--- src/rtl/shiftsub_div.sv ---
// Unsigned restoring (shift-subtract) divider: one quotient bit per clock,
// WIDTH CALC cycles per division, single-cycle done pulse with registered results.
module shiftsub_div #(
    parameter int WIDTH = 4
) (
    input  logic             clk,
    input  logic             rst_n,
    input  logic             start,
    input  logic [WIDTH-1:0] dividend,
    input  logic [WIDTH-1:0] divisor,
    output logic [WIDTH-1:0] quotient,
    output logic [WIDTH-1:0] remainder,
    output logic             busy,
    output logic             done,
    output logic             div_by_zero
);

    localparam int CW = $clog2(WIDTH + 1);

    typedef enum logic [1:0] {
        IDLE = 2'd0,
        CALC = 2'd1,
        DONE = 2'd2
    } state_e;

    state_e           state_q, state_d;
    logic [WIDTH:0]   a_q, a_d;
    logic [WIDTH-1:0] qw_q, qw_d;
    logic [WIDTH-1:0] m_q, m_d;
    logic [CW-1:0]    cnt_q, cnt_d;
    logic [WIDTH-1:0] quotient_q, quotient_d;
    logic [WIDTH-1:0] remainder_q, remainder_d;
    logic             busy_q, busy_d;
    logic             done_q, done_d;
    logic             dbz_q, dbz_d;

    logic [2*WIDTH:0] aq_sh_s;
    logic [WIDTH:0]   a_sh_s;
    logic [WIDTH:0]   diff_s;
    logic [WIDTH:0]   a_new_s;
    logic [WIDTH-1:0] q_new_s;

    // One restoring iteration on the current working registers
    always_comb begin
        aq_sh_s = {a_q, qw_q} << 1;
        a_sh_s  = aq_sh_s[2*WIDTH:WIDTH];
        diff_s  = a_sh_s - {1'b0, m_q};
        if (diff_s[WIDTH] == 1'b1) begin
            a_new_s = a_sh_s;
            q_new_s = {aq_sh_s[WIDTH-1:1], 1'b0};
        end else begin
            a_new_s = diff_s;
            q_new_s = {aq_sh_s[WIDTH-1:1], 1'b1};
        end
    end

    // Next-state and datapath control
    always_comb begin
        state_d     = state_q;
        a_d         = a_q;
        qw_d        = qw_q;
        m_d         = m_q;
        cnt_d       = cnt_q;
        quotient_d  = quotient_q;
        remainder_d = remainder_q;
        busy_d      = 1'b0;
        done_d      = 1'b0;
        dbz_d       = dbz_q;
        case (state_q)
            IDLE, DONE: begin
                if (start == 1'b1) begin
                    if (divisor == {WIDTH{1'b0}}) begin
                        // Zero divisor completes immediately without entering CALC
                        state_d     = DONE;
                        quotient_d  = {WIDTH{1'b1}};
                        remainder_d = dividend;
                        dbz_d       = 1'b1;
                        done_d      = 1'b1;
                    end else begin
                        state_d = CALC;
                        a_d     = {(WIDTH + 1){1'b0}};
                        qw_d    = dividend;
                        m_d     = divisor;
                        cnt_d   = CW'(WIDTH);
                        dbz_d   = 1'b0;
                        busy_d  = 1'b1;
                    end
                end else begin
                    state_d = IDLE;
                end
            end
            CALC: begin
                a_d   = a_new_s;
                qw_d  = q_new_s;
                cnt_d = cnt_q - CW'(1);
                if (cnt_q == CW'(1)) begin
                    state_d     = DONE;
                    quotient_d  = q_new_s;
                    remainder_d = a_new_s[WIDTH-1:0];
                    done_d      = 1'b1;
                end else begin
                    busy_d = 1'b1;
                end
            end
            default: begin
                state_d = IDLE;
            end
        endcase
    end

    // State and datapath registers
    always_ff @(posedge clk or negedge rst_n) begin
        if (!rst_n) begin
            state_q     <= IDLE;
            a_q         <= {(WIDTH + 1){1'b0}};
            qw_q        <= {WIDTH{1'b0}};
            m_q         <= {WIDTH{1'b0}};
            cnt_q       <= {CW{1'b0}};
            quotient_q  <= {WIDTH{1'b0}};
            remainder_q <= {WIDTH{1'b0}};
            busy_q      <= 1'b0;
            done_q      <= 1'b0;
            dbz_q       <= 1'b0;
        end else begin
            state_q     <= state_d;
            a_q         <= a_d;
            qw_q        <= qw_d;
            m_q         <= m_d;
            cnt_q       <= cnt_d;
            quotient_q  <= quotient_d;
            remainder_q <= remainder_d;
            busy_q      <= busy_d;
            done_q      <= done_d;
            dbz_q       <= dbz_d;
        end
    end

    assign quotient    = quotient_q;
    assign remainder   = remainder_q;
    assign busy        = busy_q;
    assign done        = done_q;
    assign div_by_zero = dbz_q;

endmodule

--- config.mk ---
export PLATFORM = asap7
export DESIGN_NAME = shiftsub_div
export DESIGN_NICKNAME = d
export VERILOG_FILES = /design/src/rtl/shiftsub_div.sv
export SDC_FILE = /design/constraint.sdc
export NUM_CORES = 1
export LEC_CHECK = 0
export ABC_AREA = 1
export BUFFER_PORTS_ARGS = -buffer_cell BUFx2_ASAP7_75t_R
export CORE_UTILIZATION = 45
export CORNER = BC
export DETAILED_ROUTE_END_ITERATION = 7
export PLACE_DENSITY = 0.69
export RECOVER_POWER = 100
export SYNTH_ARGS = -nofsm -noshare
export SYNTH_HDL_FRONTEND = slang
export SYNTH_SLANG_ARGS = --single-unit
--- constraint.sdc ---
# times in ps, capacitances in fF
create_clock -name clk -period 260 [get_ports clk]
set_input_delay 52 -clock clk [delete_from_list [all_inputs] [get_ports clk]]
set_output_delay 52 -clock clk [all_outputs]
set_load 1 [all_outputs]
==> results.yml, run 1 <==
routing:
  vias: 1416
  drcViolationCount: 0
  dr.pass1.iters: 2
  ant_nets: 0
  wl_per_cell_um: 1.38
  wl_um: 362
  via_per_inst: 5.38
  drt_iter0_markers: 28
logic_synthesis:
  syn_inst: 162
  synth_top_area_share_pct: 46.1
  synth_common_cells: "INVx1, DFFASRHQNx1, AOI21x1"
  yosysSeqAreaShare_pct: 46.1
  async_flop_share_pct: 100
  avgSynthCellArea_um2: 0.142
  yosys_warnings: 1
  ys_ff_latch: 28
  synth_area_leaders: "DFFASRHQNx1, AOI21x1, INVx1"
  ys_types: 24
  yosys.area.top_type: "DFFASRHQNx1"
  synth.most_common_cell: "INVx1"
  synth_top_flop_cell: "DFFASRHQNx1"
  synth_area_um2: 23.0
cts:
  clock_path_buffers: 2
  clk_pin_slew_worst_paths_ps: 36
  clkSinkCount: 28
  insertion_delay_ps: 39
  htree_num_levels: 1
  cts_hold_buf: 0
  clockRootBuffer: "BUFx2"
  cts_tree: "built"
  postCtsResizedCells: 0
  postCtsSetupBuffers: 0
  numCtsBuffers: 3
power:
  p_per_area_nw_per_um2: 39400
  finalPower_mw: 1.06
  p_leak_nw: 11.1
  ir_worst_vdd_v: 0.00873
sta:
  worstMarginPinSlew_ps: 98.6
  final_hold_viol_count: 0
  slew_violations: 0
  fin_worst_skew_ps: 4.55
  fin_ws_ps: 18.7
  fmax_ghz: 4.14
  final.period_utilization_pct: 92.8
  rsz0062_at_grt: "no"
  max-slew-margin-rel_pct: 69.2
  finalSetupTns_ps: 0
  setup_violations: 0
  min_period_ps: 241
worst_setup_path:
  worstSetupEndpointType: "register"
  reg2reg_to: "remainder[0]"
  reg2reg_depth: 7
  crit_path_max_incr_delay_ps: 63
  crit_start: "state_q[0]"
  crit_path_max_fanout: 18
  required_ps: 285
  crit_arrival_ps: 266
  crit_end: "remainder[0]"
  crit_path_cell_trace: "INVx4 -> NAND2x1 -> AO21x1 -> OA21x2 -> NAND2x2 -> AND2x2 -> AOI21x1"
  r2r_setup_slack_ps: 19
  start_kind: "register"
  r2r_start: "state_q[0]"
  crit_slowest_cell: "DFFASRHQNx1"
  worstSetupPathType: "register to register"
outcome:
  status: "finished clean"
final_layout:
  utilization_pct: 53.6
  synthToLayoutAreaGrowth_pct: 16.5
  drive_above_1_share_pct: 19.9
  nets: 225
  num_antenna_cells: 0
placed_design:
  place.gp.congestion: 0.503
  dp_slack_ps: 28.4
  io_buffers: 21
  hpwl_um: 281
job:
  maxCapViolCount: 0
floorplanning:
  core_um2: 50.0
  io_pins: 22
  die_area_um2: 83.8
  start_util_pct: 46.0
  die_height_um: 9.15
  die_w_um: 9.15
  rows: 26
global_routing:
  grt_use_total_pct: 5.60
  grt_max_degree: 29
  grt_pass1_vias: 1417
  grt_pass1_wl_um: 621
  overflow: 0
min_path:
  hold_path.class: "input port to asynchronous set/reset pin"
## stage by stage
| stage | std cells | hold WS, ps | area (µm²) |
|---|---|---|---|
| detailed placement | 259 | 40.3 | 26.7 |
| global placement | 259 | 39.4 | 26.7 |
| global route | 263 | 20.3 | 26.8 |
| finish | 263 | 19.7 | 26.8 |
| floorplan | 189 | 35.1 | 24.2 |
| CTS | 263 | 22.8 | 26.9 |
## registers in the layout (all words and copies together) (netlist names)
name and count:
qw_q 4, state_q 2, busy 1, cnt_q 3
a_q 4, quotient 4, done 1, div_by_zero 1
remainder 4, m_q 4
## power by group
| group | leakage (nW) | internal [mW] | total [mW] | switching [mW] |
|---|---|---|---|---|
| Clock | 0.179 | 0.0183 | 0.0686 | 0.0503 |
| Combinational | 7.64 | 0.259 | 0.638 | 0.379 |
| Sequential | 3.29 | 0.285 | 0.350 | 0.0648 |
| Total | 11.1 | 0.562 | 1.06 | 0.494 |
## kinds of logic after synthesis
kind of cell | Yosys count | synth area share, %
buffers and inverters | 40 | 10.2
XOR/XNOR | 2 | 1.39
other | 1 | 0.190
AND/OR/NAND/NOR | 40 | 15.9
AO/OA/AOI/OAI | 49 | 24.4
flip-flops | 28 | 46.1
adder cells (fa/ha/maj) | 2 | 1.77
## final cells by class
| class | instances | area, µm² |
|---|---|---|
| inverters | 37 | 1.74 |
| clock buffers | 3 | 0.219 |
| fillers | 294 | 23.2 |
| multi-input cells | 93 | 9.91 |
| repair buffers | 21 | 1.53 |
| flip-flops and latches | 28 | 10.6 |
| well taps | 52 | 1.52 |
| clock inverters | 1 | 0.0729 |
| tie cells | 28 | 1.22 |
## metal layers
| metal | wire (µm) | track usage, % |
|---|---|---|
| M6 | 0 | 0 |
| M3 | 179 | 11.2 |
| M7 | 0 | 0 |
| M4 | 24 | 1.29 |
| M2 | 142 | 12.7 |
| M5 | 17 | 2.05 |
## cell usage in the layout (no fill, tap or decap)
cell         instances
AND2x2               7
AND3x1               6
AO21x1              11
AO21x2               2
AO22x1               1
AOI21x1             18
AOI221x1             3
AOI22x1              1
BUFx2               24
DFFASRHQNx1         28
FAx1                 2
INVx1               35
INVx3                1
INVx4                1
INVx6                1
NAND2x1             12
NAND2x2              1
NOR2x1              14
OA21x2               3
OAI21x1             10
TIEHIx1             28
XNOR2x2              1
XOR2x2               1
## how the worst min path moves through the flow
stage             start           end  slack [ps]  cells past startpoint
3_3_place_gp   cnt_q[1]      cnt_q[1]          39                      1
2_1_floorplan     rst_n        a_q[0]          35                      0
5_1_grt           rst_n  remainder[2]          20                      1
6_report          rst_n          done          20                      1
3_5_place_dp   cnt_q[1]      cnt_q[1]          40                      1
4_1_cts           rst_n  remainder[2]          23                      1
## worst max-delay path, delay by kind of cell, from the launching register on
family,cells,cell delay (ps)
buf+inv,1,9
compound gates,3,54
simple gates,3,96
flops,1,63
No activity file was read; power rests on OpenSTA's default activity.
==> run 2: changes to the inputs <==
- RECOVER_POWER: 100 -> default
==> run 2 against run 1 <==
Net effect:
- first-iteration DRC count unchanged
- via count down 0.92%
- core utilization increased by 0.23 points
- die area is the same
- non-clock buffer count unchanged
- hold slack improved by 0.51 ps
- clock power about the same
- final cell count is the same
==> results.yml, run 2 (synthesis gave the netlist of run 1 again) <==
cts:
  clk_pin_slew_worst_paths_ps: 36
  postCtsResizedCells: 0
  htree_num_levels: 1
  numCtsBuffers: 3
  insertion_delay_ps: 39
  clkSinkCount: 28
  clock_path_buffers: 2
  postCtsSetupBuffers: 0
  clockRootBuffer: "BUFx2"
  cts_hold_buf: 0
  cts_tree: "built"
sta:
  final_hold_viol_count: 0
  setup_violations: 0
  final.period_utilization_pct: 91.5
  rsz0062_at_grt: "no"
  fin_worst_skew_ps: 4.57
  fmax_ghz: 4.21
  finalSetupTns_ps: 0
  slew_violations: 0
  max-slew-margin-rel_pct: 71.0
  min_period_ps: 238
  worstMarginPinSlew_ps: 92.8
worst_setup_path:
  crit_path_cell_trace: "AND2x2 -> FAx1 -> INVx1 -> NAND2x1 -> NAND2x1 -> OAI21x1 -> NAND2x1 -> AOI21x1 -> OAI21x1 -> AOI21x1"
  reg2reg_to: "remainder[2]"
  start_kind: "register"
  r2r_setup_slack_ps: 22
  required_ps: 286
  reg2reg_depth: 10
  crit_path_max_fanout: 5
  crit_arrival_ps: 264
  worstSetupPathType: "register to register"
  r2r_start: "qw_q[3]"
  worstSetupEndpointType: "register"
  path_common_cell: "NAND2x1"
  crit_slowest_cell: "DFFASRHQNx1"
  crit_path_max_incr_delay_ps: 59
final_layout:
  fill_cells: 294
  final_common_cell: "INVx1"
  regArea_um2: 10.6
  fin_cells: 263
  drive_above_1_share_pct: 20.9
  synthToLayoutAreaGrowth_pct: 17.0
  nets: 225
  multi_input_area_um2: 10.0
  final_cell_mix: "INVx1, DFFASRHQNx1, TIEHIx1"
  num_antenna_cells: 0
power:
  finalPower_mw: 1.06
  ir_worst_vdd_v: 0.00864
  p_leak_nw: 11.2
  p_per_area_nw_per_um2: 39200
global_routing:
  grt_use_total_pct: 5.60
  grt_pass1_wl_um: 621
  overflow: 0
  grt_pass1_vias: 1417
  grt_max_degree: 29
job:
  maxCapViolCount: 0
outcome:
  status: "finished clean"
routing:
  wl_per_cell_um: 1.37
  drt_iter0_markers: 28
  drcViolationCount: 0
  via_per_inst: 5.33
  ant_nets: 0
  vias: 1403
  wl_um: 361
  dr.pass1.iters: 2
placed_design:
  place.gp.congestion: 0.503
  io_buffers: 21
  hpwl_um: 281
  dpl.cell_count: 259
floorplanning:
  start_util_pct: 46.0
  core_um2: 50.0
  io_pins: 22
  die_w_um: 9.15
  rows: 26
  die_height_um: 9.15
  die_area_um2: 83.8
min_path:
  hold_path.class: "input port to asynchronous set/reset pin"
==> run 2: worst max-delay path by stage <==
stage / start / end / slack, ps / cells after the start
after floorplan: qw_q[3] / remainder[2] / 40 / 10
after global placement: qw_q[3] / remainder[2] / 31 / 10
after detailed placement: qw_q[3] / remainder[2] / 28 / 10
after CTS: qw_q[3] / remainder[2] / 21 / 10
after global routing: qw_q[3] / remainder[2] / 12 / 10
final: qw_q[3] / remainder[2] / 22 / 10
==> run 2: cell type report <==
cell class              instances  area share, %
multi-input cells              93           37.2
flip-flops and latches         28           39.4
repair buffers                 21           5.68
clock buffers                   3          0.812
inverters                      37           6.44
well taps                      52           5.63
tie cells                      28           4.55
clock inverters                 1          0.271
==> run 2: through the flow <==
| step | utilization [%] | hold WS [ps] | cell area, µm² | worst slack, ps |
|---|---|---|---|---|
| after detailed placement | 53.3 | 40.3 | 26.7 | 28.4 |
| final | 53.8 | 20.2 | 26.9 | 22.2 |
| after floorplan | - | 35.1 | 24.2 | 40.1 |
| after CTS | 53.8 | 22.8 | 26.9 | 21.5 |
| after global routing | 53.8 | 20.3 | 26.9 | 12.1 |
| after global placement | 53.3 | 39.4 | 26.7 | 30.8 |
==> run 2: layer usage <==
layer  up-vias  GRT usage, %  routed length (µm)
M1         573             -                   -
M2         739          12.7                 140
M3          70          11.2                 177
M4          21          1.29                  26
M5           0          2.05                  17
M6           0             0                   0
M7           -             0                   0
==> run 2: where the power goes <==
part	leakage (nW)	internal (mW)	switching, mW
clock network	0.179	0.0183	0.0500
logic	7.75	0.259	0.380
registers	3.29	0.285	0.0656
==> run 2: critical path, delay by kind of cell (launching register included) <==
family / cells / cell delay, ps
AOI/OAI and AO/OA: 4 / 50
buffers and inverters: 1 / 14
DFF: 1 / 59
adders and majority gates: 1 / 36
and+or+nand+nor: 4 / 64
==> run 3: changes to the inputs <==
- clock period: 260 -> 253 ps (I/O delays scaled with it)
==> run 3 against run 2 <==
Net effect:
- sequential power up 2%
- via count up 6.5%
- non-clock buffer count up 1
- critical endpoint unchanged
- largest cell class unchanged
- largest power group unchanged
- highest routed layer unchanged
==> results.yml, run 3 (synthesis gave the netlist of run 1 again) <==
outcome:
  status: "finished clean"
worst_setup_path:
  cp.buffers_inverters: 2
  cp_top_family: "simple AND/OR/NAND/NOR gates"
  crit_path_max_incr_delay_ps: 49
  start_kind: "register"
  reg2reg_depth: 11
  path_depth: 11
  path_common_cell: "NAND2x1"
  crit_path_max_fanout: 5
  required_ps: 279
  crit_path_cell_trace: "INVx1 -> AND2x2 -> FAx1 -> INVx1 -> NAND2x1 -> NAND2x1 -> OAI21x1 -> NAND2x1 -> AOI21x1 -> OAI21x1 -> AOI21x1"
  worstSetupPathType: "register to register"
  worstSetupEndpointType: "register"
  crit_arrival_ps: 258
  crit_slowest_cell: "DFFASRHQNx1"
cts:
  insertion_delay_ps: 39
  cts_hold_buf: 0
  numCtsBuffers: 3
  clk_pin_slew_worst_paths_ps: 36
  postCtsSetupBuffers: 0
  postCtsResizedCells: 0
  cts_tree: "built"
  clockRootBuffer: "BUFx2"
  clock_path_buffers: 2
  htree_num_levels: 1
  clkSinkCount: 28
routing:
  wl_m3_um: 186
  dr.pass1.iters: 2
  wl_per_cell_um: 1.37
  via_per_inst: 5.66
  wl_um: 361
  drt_iter0_markers: 19
  drcViolationCount: 0
  ant_nets: 0
  wl_m2_um: 138
  vias: 1494
  wl_m4_um: 19
power:
  p_per_area_nw_per_um2: 40400
  ir_worst_vdd_v: 0.00834
  finalPower_mw: 1.09
  p_leak_nw: 11.3
sta:
  max-slew-margin-rel_pct: 71.6
  final_hold_viol_count: 0
  fmax_ghz: 4.31
  min_period_ps: 232
  rsz0062_at_grt: "no"
  fin_worst_skew_ps: 4.25
  fin_ws_ps: 21.2
  final.period_utilization_pct: 91.6
  slew_violations: 0
  worstMarginPinSlew_ps: 91.0
  setup_violations: 0
  finalSetupTns_ps: 0
final_layout:
  num_antenna_cells: 0
  final_common_cell: "INVx1"
  final_cell_mix: "INVx1, DFFASRHQNx1, TIEHIx1"
  drive_above_1_share_pct: 21.2
  utilization_pct: 54.0
  nets: 226
  fill_cells: 276
  fin_cells: 264
  synthToLayoutAreaGrowth_pct: 17.3
placed_design:
  dp_slack_ps: 26.4
  io_buffers: 21
  place.gp.congestion: 0.503
  hpwl_um: 287
  dpl.cell_count: 260
floorplanning:
  die_area_um2: 83.8
  rows: 26
  io_pins: 22
  die_height_um: 9.15
  die_w_um: 9.15
  start_util_pct: 46.0
  core_um2: 50.0
global_routing:
  grt_pass1_vias: 1419
  grt_max_degree: 29
  overflow: 0
  grt_use_total_pct: 5.56
  grt_pass1_wl_um: 609
job:
  maxCapViolCount: 0
min_path:
  hold_path.class: "input port to asynchronous set/reset pin"
==> run 3: path summary, 6_finish.rpt <==
path | start | endpoint | slack [ps]
worst max-delay path | m_q[0] | remainder[2] | 21
worst min-delay path | rst_n | remainder[2] | 18
worst max register to register | m_q[0] | remainder[2] | 21
worst min register to register | cnt_q[1] | cnt_q[1] | 40
max in group asynchronous | rst_n | m_q[3] | 211
min in group clk | divisor[2] | m_q[2] | 23
==> run 3: where the power goes <==
| part | switching (mW) | internal [mW] | total [mW] | leakage [nW] |
|---|---|---|---|---|
| Combinational | 0.396 | 0.270 | 0.666 | 7.81 |
| Sequential | 0.0642 | 0.293 | 0.357 | 3.29 |
| Clock | 0.0517 | 0.0188 | 0.0704 | 0.179 |
==> run 3: through the flow <==
step / hold WS (ps) / cell area (µm²)
3_3_place_gp: 39.1 / 26.7
2_1_floorplan: 33.7 / 24.2
3_5_place_dp: 40.0 / 26.7
6_report: 17.8 / 27.0
4_1_cts: 20.4 / 27.0
5_1_grt: 18.1 / 27.0
==> run 3: layout make-up <==
cell class | instances | area (µm²) | share of cell area (%)
repair buffers | 22 | 1.62 | 5.99
tie cells | 28 | 1.22 | 4.53
clock inverters | 1 | 0.0729 | 0.270
well taps | 52 | 1.52 | 5.61
inverters | 37 | 1.74 | 6.42
multi-input cells | 93 | 10.0 | 37.1
flip-flops and latches | 28 | 10.6 | 39.3
clock buffers | 3 | 0.219 | 0.809
==> run 3: worst register-to-register path, stage by stage (launching register included) <==
cell         delay [ps]
DFFASRHQNx1          49
INVx1                10
AND2x2               18
FAx1                 36
INVx1                14
NAND2x1              12
NAND2x1               9
OAI21x1              13
NAND2x1              21
AOI21x1              14
OAI21x1              13
AOI21x1              11
==> run 3: layer usage <==
layer	share of wire (%)	GRT usage, %	vias up
M6	0	0	0
M2	38	12.1	835
M7	0	0	-
M5	4.4	2.40	0
M3	52	11.3	64
M4	5.3	1.20	20
M1	-	-	575
